--- src/rtl/register_file_stack_if.sv ---
// Register file / stack access bundle: select, enables and data.
// master drives rd, wn, stack_en, push_en, pop_en, reg_id, write_data; slave drives read_data.
interface register_file_stack_if #(
    parameter int DATA_W = 16,
    parameter int ID_W   = 4
);
    logic              rd;
    logic              wn;
    logic              stack_en;
    logic              push_en;
    logic              pop_en;
    logic [ID_W-1:0]   reg_id;
    logic [DATA_W-1:0] write_data;
    logic [DATA_W-1:0] read_data;

    modport master (
        output rd, wn, stack_en, push_en, pop_en, reg_id, write_data,
        input  read_data
    );

    modport slave (
        input  rd, wn, stack_en, push_en, pop_en, reg_id, write_data,
        output read_data
    );
endinterface

--- src/rtl/register_file_stack.sv ---
// Register file with attached LIFO stack; one op on reg_id per clock.
// Ports: clk, reset (async active-low), bus (register_file_stack_if.slave).
// Option REGFILE_ZERO_REG_EN: register 0 is hardwired to zero.
module register_file_stack #(
    parameter int DATA_W      = 16,
    parameter int NUM_REGS    = 16,
    parameter int STACK_DEPTH = 16
) (
    input logic                   clk,
    input logic                   reset,
    register_file_stack_if.slave  bus
);
    localparam int ID_W  = $clog2(NUM_REGS);
    localparam int IDX_W = $clog2(STACK_DEPTH);
    localparam int SP_W  = IDX_W + 1;

    logic [DATA_W-1:0] r_regs  [NUM_REGS];
    logic [DATA_W-1:0] r_stack [STACK_DEPTH];
    logic [SP_W-1:0]   r_sp;
    logic [DATA_W-1:0] r_read_data;

    logic [DATA_W-1:0] w_src;
    logic              w_push;
    logic              w_pop;
    logic [SP_W-1:0]   w_sp_m1;
    logic              w_wr_en;
    logic [DATA_W-1:0] w_wr_data;
    logic              w_wr_ok;

    // Push/pop qualifiers are masked by stack_en first so that
    // unknown push_en/pop_en outside stack mode cannot leak in.
    assign w_push = bus.stack_en && bus.push_en && !bus.pop_en
                    && (r_sp < SP_W'(STACK_DEPTH));
    assign w_pop  = bus.stack_en && bus.pop_en && !bus.push_en
                    && (r_sp != '0);
    assign w_sp_m1 = r_sp - 1'b1;

`ifdef REGFILE_ZERO_REG_EN
    assign w_src   = (bus.reg_id == '0) ? '0 : r_regs[bus.reg_id];
    assign w_wr_ok = (bus.reg_id != '0);
`else
    assign w_src   = r_regs[bus.reg_id];
    assign w_wr_ok = 1'b1;
`endif

    always_comb begin
        w_wr_en   = 1'b0;
        w_wr_data = bus.write_data;
        if (w_pop) begin
            w_wr_en   = 1'b1;
            w_wr_data = r_stack[w_sp_m1[IDX_W-1:0]];
        end else if (!bus.stack_en && bus.wn) begin
            w_wr_en   = 1'b1;
        end
    end

    always_ff @(posedge clk or negedge reset) begin
        if (!reset) begin
            for (int i = 0; i < NUM_REGS; i++) r_regs[i] <= '0;
            for (int i = 0; i < STACK_DEPTH; i++) r_stack[i] <= '0;
            r_sp        <= '0;
            r_read_data <= '0;
        end else begin
            if (bus.rd) r_read_data <= w_src;
            // A pop into a hardwired register still consumes the entry.
            if (w_wr_en && w_wr_ok) r_regs[bus.reg_id] <= w_wr_data;
            if (w_push) begin
                r_stack[r_sp[IDX_W-1:0]] <= w_src;
                r_sp <= r_sp + 1'b1;
            end else if (w_pop) begin
                r_sp <= w_sp_m1;
            end
        end
    end

    assign bus.read_data = r_read_data;

    logic [ID_W-1:0] w_unused_id;
    assign w_unused_id = bus.reg_id;
endmodule

--- src/flat_wrapper.sv ---
// flat-port wrapper written by rule: the top's interface ports become plain ports
module register_file_stack_flat 
#(
    parameter int DATA_W      = 16,
    parameter int NUM_REGS    = 16,
    parameter int STACK_DEPTH = 16
)
  (clk, reset, bus_rd, bus_wn, bus_stack_en, bus_push_en, bus_pop_en, bus_reg_id, bus_write_data, bus_read_data);
  register_file_stack_if #(.DATA_W(DATA_W), .ID_W(4)) bus_i ();
  input logic clk;
  input logic reset;
  input wire logic [$bits(bus_i.rd)-1:0] bus_rd;
  input wire logic [$bits(bus_i.wn)-1:0] bus_wn;
  input wire logic [$bits(bus_i.stack_en)-1:0] bus_stack_en;
  input wire logic [$bits(bus_i.push_en)-1:0] bus_push_en;
  input wire logic [$bits(bus_i.pop_en)-1:0] bus_pop_en;
  input wire logic [$bits(bus_i.reg_id)-1:0] bus_reg_id;
  input wire logic [$bits(bus_i.write_data)-1:0] bus_write_data;
  output wire logic [$bits(bus_i.read_data)-1:0] bus_read_data;
  assign bus_i.rd = bus_rd;
  assign bus_i.wn = bus_wn;
  assign bus_i.stack_en = bus_stack_en;
  assign bus_i.push_en = bus_push_en;
  assign bus_i.pop_en = bus_pop_en;
  assign bus_i.reg_id = bus_reg_id;
  assign bus_i.write_data = bus_write_data;
  assign bus_read_data = bus_i.read_data;
  register_file_stack #(.DATA_W(DATA_W), .NUM_REGS(NUM_REGS), .STACK_DEPTH(STACK_DEPTH)) u_core (.clk(clk), .reset(reset), .bus(bus_i));
endmodule
--- config.mk ---
export PLATFORM = ihp-sg13g2
export DESIGN_NAME = register_file_stack_flat
export DESIGN_NICKNAME = d
export VERILOG_FILES = /design/src/rtl/register_file_stack_if.sv /design/src/rtl/register_file_stack.sv /design/src/flat_wrapper.sv
export SDC_FILE = /design/constraint.sdc
export NUM_CORES = 1
export LEC_CHECK = 0
export BUFFER_PORTS_ARGS = -buffer_cell sg13g2_buf_2
export CAP_MARGIN = 20
export CORE_MARGIN = 24
export CORE_UTILIZATION = 64
export CTS_CLUSTER_DIAMETER = 80
export DETAILED_ROUTE_END_ITERATION = 8
export GPL_TIMING_DRIVEN = 0
export PLACE_DENSITY = 0.91
export SYNTH_ARGS = -nofsm -noshare
export SYNTH_HDL_FRONTEND = slang
export SYNTH_SLANG_ARGS = --single-unit
--- constraint.sdc ---
create_clock -name clk -period 2 [get_ports clk]
set_clock_uncertainty 0.1 [all_clocks]
set_input_delay 0.2 -clock clk [delete_from_list [all_inputs] [get_ports clk]]
set_output_delay 0.2 -clock clk [all_outputs]
set_load 0.03 [all_outputs]
==> flow_metrics.tcl, run 1 <==
set metrics [dict create \
    ys_seq_area_share_pct 41.80 \
    h-tree-depth 4 \
    ys_warn_count 1 \
    synth_cells 3262 \
    routed_wl_um 235300 \
    grt_max_degree 17 \
    antenna_found_initial 0 \
    wl_metal3_um 87370 \
    setup_viol 340 \
    grt_first_pass_wirelength_um 298400 \
    required_ns 2.10 \
    drc_errors 0 \
    cts_tree "built" \
    crit_path_max_fanout 8 \
    grt_overflow 0 \
    relSlewSlack_pct 84.36 \
    final_util_pct 75.85 \
    hold_viol 0 \
    synth-seq-cells 533 \
    netlist-cell-type-count 36 \
    violations "fanout limit, setup timing" \
    crit_type "reg -> reg" \
    netlist.area_leader.share_pct 41.80 \
    start_util_pct 64.59 \
    io_buffer_count 37 \
    antenna_left 0 \
    grt_pass1_vias 32651 \
    powerDensity_mw_per_mm2 760.1 \
    multiInputGateArea_mm2 0.02755 \
    core-area_mm2 0.09671 \
    cts_buffers 84 \
    gp_congestion 0.5351 \
    metal2_length_um 81310 \
    rsz0062_at_grt "true" \
    tns_ns -20.70 \
    crit_path_end_kind "register" \
    cts_root_buf "buf_16" \
    tightest_slew_ns 0.3923 \
    clk_path_buf_depth 3 \
    num_rows 82 \
    post-route-worst-setup-slack_ns -0.1868 \
    fin_nets 3906 \
    p_leak_nw 2300 \
    syn_nets 3289 \
    nWellTaps 0 \
    fin_crit_ns 2.187 \
    grt_use_total_pct 20.72 \
    dr.pass1.iters 8 \
    seqCellArea_mm2 0.02612 \
    drv_fanout 1 \
    yosys-top-cells-area "dfrbpq_1 42%, mux2_1 9.4%, mux4_1 6.8%, a221oi_1 5.6%, or4_1 4.5%" \
    drive_above_1_share_pct 23.35 \
    synth_top_area_cell "dfrbpq_1" \
    cts_sinks 533 \
    netlist_area_mm2 0.06247 \
    outcome "finished with violations" \
    clkTransAtPathRegs_ns 0.03 \
    dp_slack_ns -1.137 \
    crit_arrival_ns 2.29 \
    ios 43 \
    via_per_inst 9.628 \
    peakVddDrop_mv 17.06 \
    cp-start-kind "register" \
    finalCritPeriodShare_pct 109.3 \
    cap_violations 0 \
    clkLatencyLatePin_ns 0.35 \
    metal4_length_um 54130 \
    whs_ns 0.1381 \
    drtIter0Drc 6917 \
    die_h_um 360.4 \
    finalMaxSlewViolations 0 \
    die_area_mm2 0.1299 \
    die_w_um 360.4 \
    hpwl_um 150800 \
    avgSynthCellArea_um2 19.15 \
    fmax_mhz 457.3 \
    avgRoutedWirePerCell_um 60.45 \
    hp-class "in -> reg" \
    area_delta_synth_final_pct 17.42 \
    antenna_cells 0 \
    fill_cells 3067 \
    vias 37483 \
]
[stage by stage]
step                      std cells  cell area [um^2]  total power, W
after global routing           3893             73350         0.05622
after detailed placement       3709             65780         0.03967
after global placement         3299             62800         0.03784
after CTS                      3850             71810         0.05196
after floorplan                3262             62470         0.03341
final                          3893             73350         0.05576
[path summary, 6_finish.rpt]
check                                         startpoint                                  end  slack, ns  cells after the start
min                                               bus_rd  u_core.bus.read_data[4]$_DFFE_PN0P_       0.14                      2
min reg2reg                u_core.r_regs[85]$_DFFE_PN0P_        u_core.r_regs[85]$_DFFE_PN0P_       0.20                      2
max reg2reg                   u_core.r_sp[3]$_DFFE_PN0P_       u_core.r_regs[195]$_DFFE_PN0P_      -0.19                     14
min in group asynchronous                          reset        u_core.r_regs[14]$_DFFE_PN0P_       0.41                      3
max                           u_core.r_sp[3]$_DFFE_PN0P_       u_core.r_regs[195]$_DFFE_PN0P_      -0.19                     14
max in group asynchronous                          reset      u_core.r_stack[141]$_DFFE_PN0P_       0.29                      7
[timing repair]
action                     CTS  global route
pin swaps                   45           101
setup endpoints to repair  531           307
hold buffers                 0             0
setup buffers               42            48
resized for setup          346           203
[registers in the layout (all words and copies together) (netlist names)]
name and cells:
u_core.r_sp 5, u_core.bus.read_data 16, u_core.r_stack 256, u_core.r_regs 256
[critical path: stages (launching register included)]
cell and delay [ns]:
dfrbpq_2 0.19, buf_8 0.08, buf_8 0.09, nor4_2 0.15, buf_2 0.18, a21o_2 0.16
buf_16 0.10, buf_16 0.07, buf_8 0.09, nand2_2 0.05, buf_4 0.09, buf_8 0.08
buf_4 0.11, a221oi_1 0.30, or4_1 0.20
[per-layer routing]
layer	part of all wire [%]	GRT usage (%)	vias up
Metal1	-	-	13758
Metal2	35	44.12	16977
Metal5	5.3	2.141	-
Metal4	23	8.665	1026
Metal3	37	29.97	5722
[placed cells by master (no fill, tap or decap), drive strengths merged]
master / n
nor4: 1
and3: 19
a221oi: 240
nand3b: 59
inv: 235
dfrbpq: 533
or4: 193
xnor2: 4
nand4: 3
mux4: 112
nand2: 43
xor2: 1
mux2: 324
nand2b: 52
or2: 2
nor2b: 18
o21ai: 72
buf: 1111
a21oi: 277
nand3: 51
nor2: 33
a21o: 18
a22oi: 82
and2: 215
nor3: 195
[power breakdown]
group / total [W] / internal, W / switching, W
logic: 0.0225 / 0.0101 / 0.0124
registers: 0.0225 / 0.0203 / 0.00217
clock network: 0.0108 / 0.00704 / 0.00376
total: 0.0558 / 0.0374 / 0.0183
[cell families after synthesis]
family          count (synthesis)  synth area share [%]
simple gates                  884                 15.06
mux                           436                 16.24
buf+inv                       715                 14.33
xor+xnor                        5                0.1162
flops                         533                 41.80
compound gates                689                 12.45
[Yosys cell counts]
master and n:
nand4_1 3, dfrbpq_1 533, or4_1 193, nor3_2 17, nand2_2 12, nor3_1 178
a21oi_2 1, buf_8 103, a21o_1 17, inv_1 231, nand3_1 51, nand2_1 31
a21oi_1 276, nor2_2 1, nor2_1 32, mux4_1 112, xor2_1 1, o21ai_1 72
and2_1 215, a22oi_1 82, mux2_1 324, nand2b_2 1, a21o_2 1, buf_16 32
buf_1 45, a221oi_1 240, xnor2_1 4, nor4_2 1, and3_1 19, buf_4 134
nand2b_1 51, nand3b_1 59, buf_2 169, or2_1 2, nor2b_1 18, inv_2 1
[final cells by class]
cell class	instances	area share, %
inverter	232	1.729
sequential	533	35.61
clock inverter	3	0.02226
multi-input combinational	2014	37.56
timing repair buffer	536	8.156
clock buffer	97	5.999
buffer	478	10.92
Power figures use the tool's default switching activity.
==> run 2: changes to the inputs <==
- CORE_MARGIN: 24 -> default
- CORE_UTILIZATION: 64 -> 65
- CTS_BUF_LIST: default -> sg13g2_buf_8
- PLACE_DENSITY: 0.91 -> 0.92
==> run 2 against run 1 <==
  * Largest power group is now combinational logic
  * Via count fell by 1.0%
  * Sequential cell count unchanged
  * First-iteration DRC count fell by 7.2%
  * Sequential share of layout area rose by 0.79 points
  * Cell count rose by 0.67%
  * Maximum frequency up 2.2%
  * The run still ends with fanout limit, setup timing unresolved
  * Global-route usage up 1.8 points
==> flow_metrics.tcl, run 2 (synthesis results as in run 1) <==
set metrics [dict create \
    outcome "finished with violations" \
    start_util_pct 65.90 \
    hold_start "bus_rd" \
    cap_violations 0 \
    comb_power_share_pct 43.9 \
    internal_power_w 0.03435 \
    nWellTaps 0 \
    cts_buffers 85 \
    regToRegStartpoint "u_core.r_sp[1]$_DFFE_PN0P_" \
    die_h_um 345.0 \
    fill_cells 3073 \
    powerDensity_mw_per_mm2 725.9 \
    antenna_left 0 \
    avgRoutedWirePerCell_um 58.78 \
    setup_viol 272 \
    die_w_um 345.0 \
    rsz0062_at_grt "true" \
    ctsHoldBuffers 0 \
    drive_above_1_share_pct 23.68 \
    io_buffer_count 37 \
    cts_tree "built" \
    crit_type "reg -> reg" \
    violations "fanout limit, setup timing" \
    num_rows 81 \
    required_ns 2.17 \
    cts_sinks 533 \
    clkLatencyLatePin_ns 0.41 \
    antenna_cells 0 \
    post-route-worst-setup-slack_ns -0.1400 \
    grt_overflow 0 \
    clkTransAtPathRegs_ns 0.04 \
    core-area_mm2 0.09479 \
    stdcell_area_mm2 0.07174 \
    via_per_inst 9.468 \
    final_util_pct 75.68 \
    grt_max_degree 17 \
    h-tree-depth 4 \
    finalCritPeriodShare_pct 107.0 \
    dp_slack_ns -1.180 \
    finalMaxSlewViolations 0 \
    p_switching_w 0.01772 \
    drtIter0Drc 6416 \
    crit_path_end_kind "register" \
    place_inst 3705 \
    fin_cells 3919 \
    top_layer "Metal5" \
    ios 43 \
    hold_viol 0 \
    pwr-share-seq_pct 43.1 \
    die_area_mm2 0.1190 \
    tightest_slew_ns 0.3854 \
    drc_errors 0 \
    p_sw_share_pct 34.04 \
    placed_area_mm2 0.06575 \
    hpwl_um 152500 \
    mostFrequentLayoutCells "531 x dfrbpq_1, 307 x mux2_1, 298 x buf_1" \
    gp_congestion 0.5468 \
    hp-class "in -> reg" \
    cts_root_buf "buf_8" \
    routed_wl_um 230400 \
    grt_pass1_vias 32383 \
    drv_fanout 1 \
    fmax_mhz 467.3 \
    grt_use_total_pct 22.51 \
    final_common_cell "dfrbpq_1" \
    grt_first_pass_wirelength_um 292300 \
    crit_arrival_ns 2.31 \
    cp-start-kind "register" \
    dr.pass1.iters 8 \
    fin_nets 3932 \
    metal2_length_um 78810 \
    antenna_found_initial 0 \
    metal4_length_um 55680 \
    totalPowerFinal_w 0.05207 \
    wl_metal3_um 85440 \
    p_leak_nw 2219 \
    p_clk_share_pct 13.0 \
    peakVddDrop_mv 15.76 \
    crit_start "u_core.r_sp[1]$_DFFE_PN0P_" \
    area_delta_synth_final_pct 14.84 \
    relSlewSlack_pct 84.63 \
    crit_path_max_fanout 8 \
    fin_crit_ns 2.140 \
    vias 37105 \
    clk_path_buf_depth 3 \
]
==> run 2: cell count changes in the layout (fill, tap and decap cells not counted), moves of 5 or more <==
cell,change
a21oi_2,+5
buf_2,-26
buf_1,+20
buf_16,-96
a21oi_1,-5
mux2_2,+5
buf_4,+25
mux2_1,-5
buf_8,+102
==> run 2: worst paths after layout <==
kind / to / slack (ns) / cells after the start
worst min-delay path: u_core.bus.read_data[0]$_DFFE_PN0P_ / 0.13 / 2
min in group asynchronous: u_core.r_regs[1]$_DFFE_PN0P_ / 0.48 / 3
worst max register to register: u_core.r_regs[83]$_DFFE_PN0P_ / -0.14 / 13
worst min register to register: u_core.r_regs[101]$_DFFE_PN0P_ / 0.20 / 2
max in group asynchronous: u_core.r_stack[101]$_DFFE_PN0P_ / 0.26 / 7
worst max-delay path: u_core.r_regs[83]$_DFFE_PN0P_ / -0.14 / 13
==> run 2: layout make-up <==
| type | instances | area, um^2 | share of cell area (%) |
|---|---|---|---|
| buffer | 479 | 8110 | 11.31 |
| clock buffer | 97 | 2288 | 3.189 |
| clock inverter | 4 | 32.66 | 0.04552 |
| inverter | 232 | 1265 | 1.763 |
| multi-input combinational | 2014 | 27610 | 38.49 |
| sequential | 533 | 26110 | 36.40 |
| timing repair buffer | 560 | 6318 | 8.806 |
==> run 2: power groups by stage <==
stage | clock network, W | logic [W] | registers (W)
after floorplan | 0 | 0.0119 | 0.0215
after global placement | 0 | 0.0158 | 0.0222
after CTS | 0.00640 | 0.0194 | 0.0220
after global routing | 0.00690 | 0.0231 | 0.0226
final | 0.00678 | 0.0229 | 0.0224
after detailed placement | 0 | 0.0178 | 0.0220
==> run 2: metrics by stage <==
step	hold slack, ns	setup TNS (ns)
floorplan	0.1742	0
global route	0.06083	-10.97
finish	0.1253	-12.61
CTS	0.07271	0
global placement	0.1848	-2521.51
detailed placement	0.1896	-393.85
==> run 2: timing repair <==
action	in CTS	in global routing
gates resized for setup	372	219
cloned	0	0
hold endpoints to repair	0	0
setup buffers	49	70
pin swaps	49	101
setup endpoints to repair	530	387
==> run 2: routing by layer <==
| metal | up-vias | track usage (%) |
|---|---|---|
| Metal3 | 5749 | 33.01 |
| Metal2 | 16625 | 47.89 |
| Metal5 | - | 1.632 |
| Metal4 | 933 | 9.594 |
| Metal1 | 13798 | - |
==> run 2: worst max-delay path, stage by stage (launching register included) <==
cell	delay (ns)
dfrbpq_2	0.23
buf_16	0.10
buf_16	0.08
buf_16	0.07
buf_16	0.08
buf_16	0.07
buf_16	0.07
mux2_1	0.17
a221oi_1	0.26
buf_4	0.21
buf_8	0.10
buf_16	0.08
a221oi_1	0.11
or4_1	0.26
==> run 3: changes to the inputs <==
- CELL_PAD_IN_SITES_DETAIL_PLACEMENT: default -> 0
- CELL_PAD_IN_SITES_GLOBAL_PLACEMENT: default -> 1
- CORE_UTILIZATION: 65 -> 54
==> run 3 against run 2 <==
  * The flow finishes with violations (fanout limit)
  * Core utilization down 14 points
  * Total power decreased by 5.7%
  * Global-route usage down 5.6 points
  * Count of clock-buffer cells in the layout grew 3
  * Register-to-register slack improved by 0.18 ns
  * Die area is 18% higher
  * Clock power down 0.9%
  * Non-clock buffer count down 31
  * Cell count fell by 0.77%
  * Highest routed layer unchanged
  * Via count shrank 16%
==> flow_metrics.tcl, run 3 (synthesis results as in run 1) <==
set metrics [dict create \
    nWellTaps 0 \
    cts_sinks 533 \
    area_delta_synth_final_pct 13.14 \
    hp-class "in -> reg" \
    clkTransAtPathRegs_ns 0.03 \
    peakVddDrop_mv 26.83 \
    cts_buffers 85 \
    fill_cells 5469 \
    finalMaxSlewViolations 0 \
    fmax_mhz 500.2 \
    fin_crit_ns 1.999 \
    vias 31205 \
    start_util_pct 54.64 \
    drtIter0Drc 3413 \
    worstReg2RegEnd "u_core.r_regs[109]$_DFFE_PN0P_" \
    p_clk_share_pct 13.7 \
    final_common_cell "dfrbpq_1" \
    min_to "u_core.bus.read_data[4]$_DFFE_PN0P_" \
    ctsHoldBuffers 0 \
    antenna_left 0 \
    grt_overflow 0 \
    hold_start "bus_rd" \
    hold_viol 0 \
    via_per_inst 8.024 \
    outcome "finished with violations" \
    ios 43 \
    die_h_um 375.1 \
    relSlewSlack_pct 82.81 \
    num_rows 89 \
    clk_path_buf_depth 3 \
    grt_max_degree 17 \
    io_buffer_count 37 \
    drc_errors 0 \
    antenna_found_initial 0 \
    grt_use_total_pct 16.88 \
    wl_metal3_um 87920 \
    dr.pass1.iters 5 \
    p_switching_w 0.01519 \
    cts_tree "built" \
    fin_cells 3889 \
    reg2reg_setup_slack_ns 0.04 \
    fin_nets 3901 \
    cts_root_buf "buf_8" \
    p_leak_nw 3317 \
    crit_arrival_ns 2.17 \
    grt_pass1_vias 29635 \
    grt_first_pass_wirelength_um 261400 \
    cap_violations 0 \
    gp_congestion 0.5128 \
    rr_worst_depth 10 \
    comb_power_share_pct 41.6 \
    hpwl_um 153000 \
    p_sw_share_pct 30.93 \
    crit_type "in -> reg" \
    antenna_cells 0 \
    regToRegStartpoint "u_core.r_sp[1]$_DFFE_PN0P_" \
    core-area_mm2 0.1143 \
    powerDensity_mw_per_mm2 694.6 \
    crit_start "bus_reg_id[0]" \
    required_ns 2.17 \
    cp-start-kind "input pin" \
    drv_fanout 1 \
    clkLatencyLatePin_ns 0.41 \
    setup_viol 0 \
    metal2_length_um 78380 \
    finalCritPeriodShare_pct 99.97 \
    tightest_slew_ns 0.4309 \
    crit_path_max_fanout 8 \
    tns_ns 0 \
    violations "fanout limit" \
    die_area_mm2 0.1407 \
    routed_wl_um 189100 \
    h-tree-depth 4 \
    drive_above_1_share_pct 22.91 \
    internal_power_w 0.03391 \
    crit_path_end_kind "register" \
    avgRoutedWirePerCell_um 48.63 \
    die_w_um 375.1 \
    place_inst 3709 \
    metal4_length_um 20390 \
    top_layer "Metal5" \
    mostFrequentLayoutCells "530 x dfrbpq_1, 312 x buf_2, 309 x mux2_1" \
    pwr-share-seq_pct 44.8 \
    hold_depth 2 \
]
## run 3: cell count changes in the layout (fill, tap and decap cells not counted), moves of 5 or more
cell,delta
nor2_2,-5
a21oi_1,+10
buf_4,-21
buf_1,-17
nor2_1,+5
a21oi_2,-10
buf_8,-18
buf_16,-9
buf_2,+37
## run 3: how the worst max path moves through the flow
stage	end	slack, ns	cells past startpoint
after floorplan	u_core.r_regs[8]$_DFFE_PN0P_	0.46	10
after global placement	u_core.r_regs[125]$_DFFE_PN0P_	-5.50	1
after detailed placement	u_core.r_stack[104]$_DFFE_PN0P_	-1.22	11
after CTS	u_core.r_regs[81]$_DFFE_PN0P_	0.0005	13
after global routing	u_core.r_regs[62]$_DFFE_PN0P_	-0.003	14
final	u_core.r_stack[141]$_DFFE_PN0P_	0.0007	11
## run 3: layer usage
layer   global-route usage [%]  up-vias
Metal4                   2.254      119
Metal3                   28.54     2321
Metal5                  0.5028        -
Metal1                       -    13743
Metal2                   37.06    15022
## run 3: per-stage QoR
stage	worst slack [ns]	utilization (%)	hold slack [ns]	power (W)	area, um^2
floorplan	0.4558	-	0.1742	0.03341	62470
detailed placement	-1.224	57.54	0.1896	0.03965	65780
global route	-0.002971	61.82	0.005221	0.05056	70680
CTS	0.0004681	60.90	0.01239	0.04748	69620
global placement	-5.499	54.93	0.1864	0.03818	62800
finish	0.0006586	61.82	0.05727	0.04910	70680
## run 3: what timing repair did
| item | CTS | global route |
|---|---|---|
| endpoints found under the setup margin | 530 | 353 |
| resized for setup | 325 | 136 |
| gates cloned | 0 | 0 |
| pin swaps | 29 | 53 |
| setup buffers | 40 | 43 |
## run 3: final cells by class
| type | instances | area, um^2 | share of cell area [%] |
|---|---|---|---|
| inverter | 232 | 1265 | 1.789 |
| timing repair buffer | 529 | 5588 | 7.907 |
| clock inverter | 2 | 10.89 | 0.01540 |
| sequential | 533 | 26120 | 36.95 |
| buffer | 479 | 7844 | 11.10 |
| clock buffer | 100 | 2359 | 3.337 |
| multi-input combinational | 2014 | 27500 | 38.90 |
## run 3: power groups by stage
stage | clock (W) | sequential [W] | combinational (W)
floorplan | 0 | 0.0215 | 0.0119
global placement | 0 | 0.0222 | 0.0160
detailed placement | 0 | 0.0220 | 0.0177
CTS | 0.00657 | 0.0218 | 0.0191
global route | 0.00700 | 0.0222 | 0.0214
finish | 0.00672 | 0.0220 | 0.0204
## run 3: worst max-delay path, cell delays in order
cell and delay (ns):
buf_4 0.10, buf_8 0.09, buf_4 0.16, buf_4 0.18
buf_4 0.24, mux4_1 0.28, mux4_1 0.25, buf_4 0.16
buf_2 0.15, buf_2 0.18, mux2_1 0.14
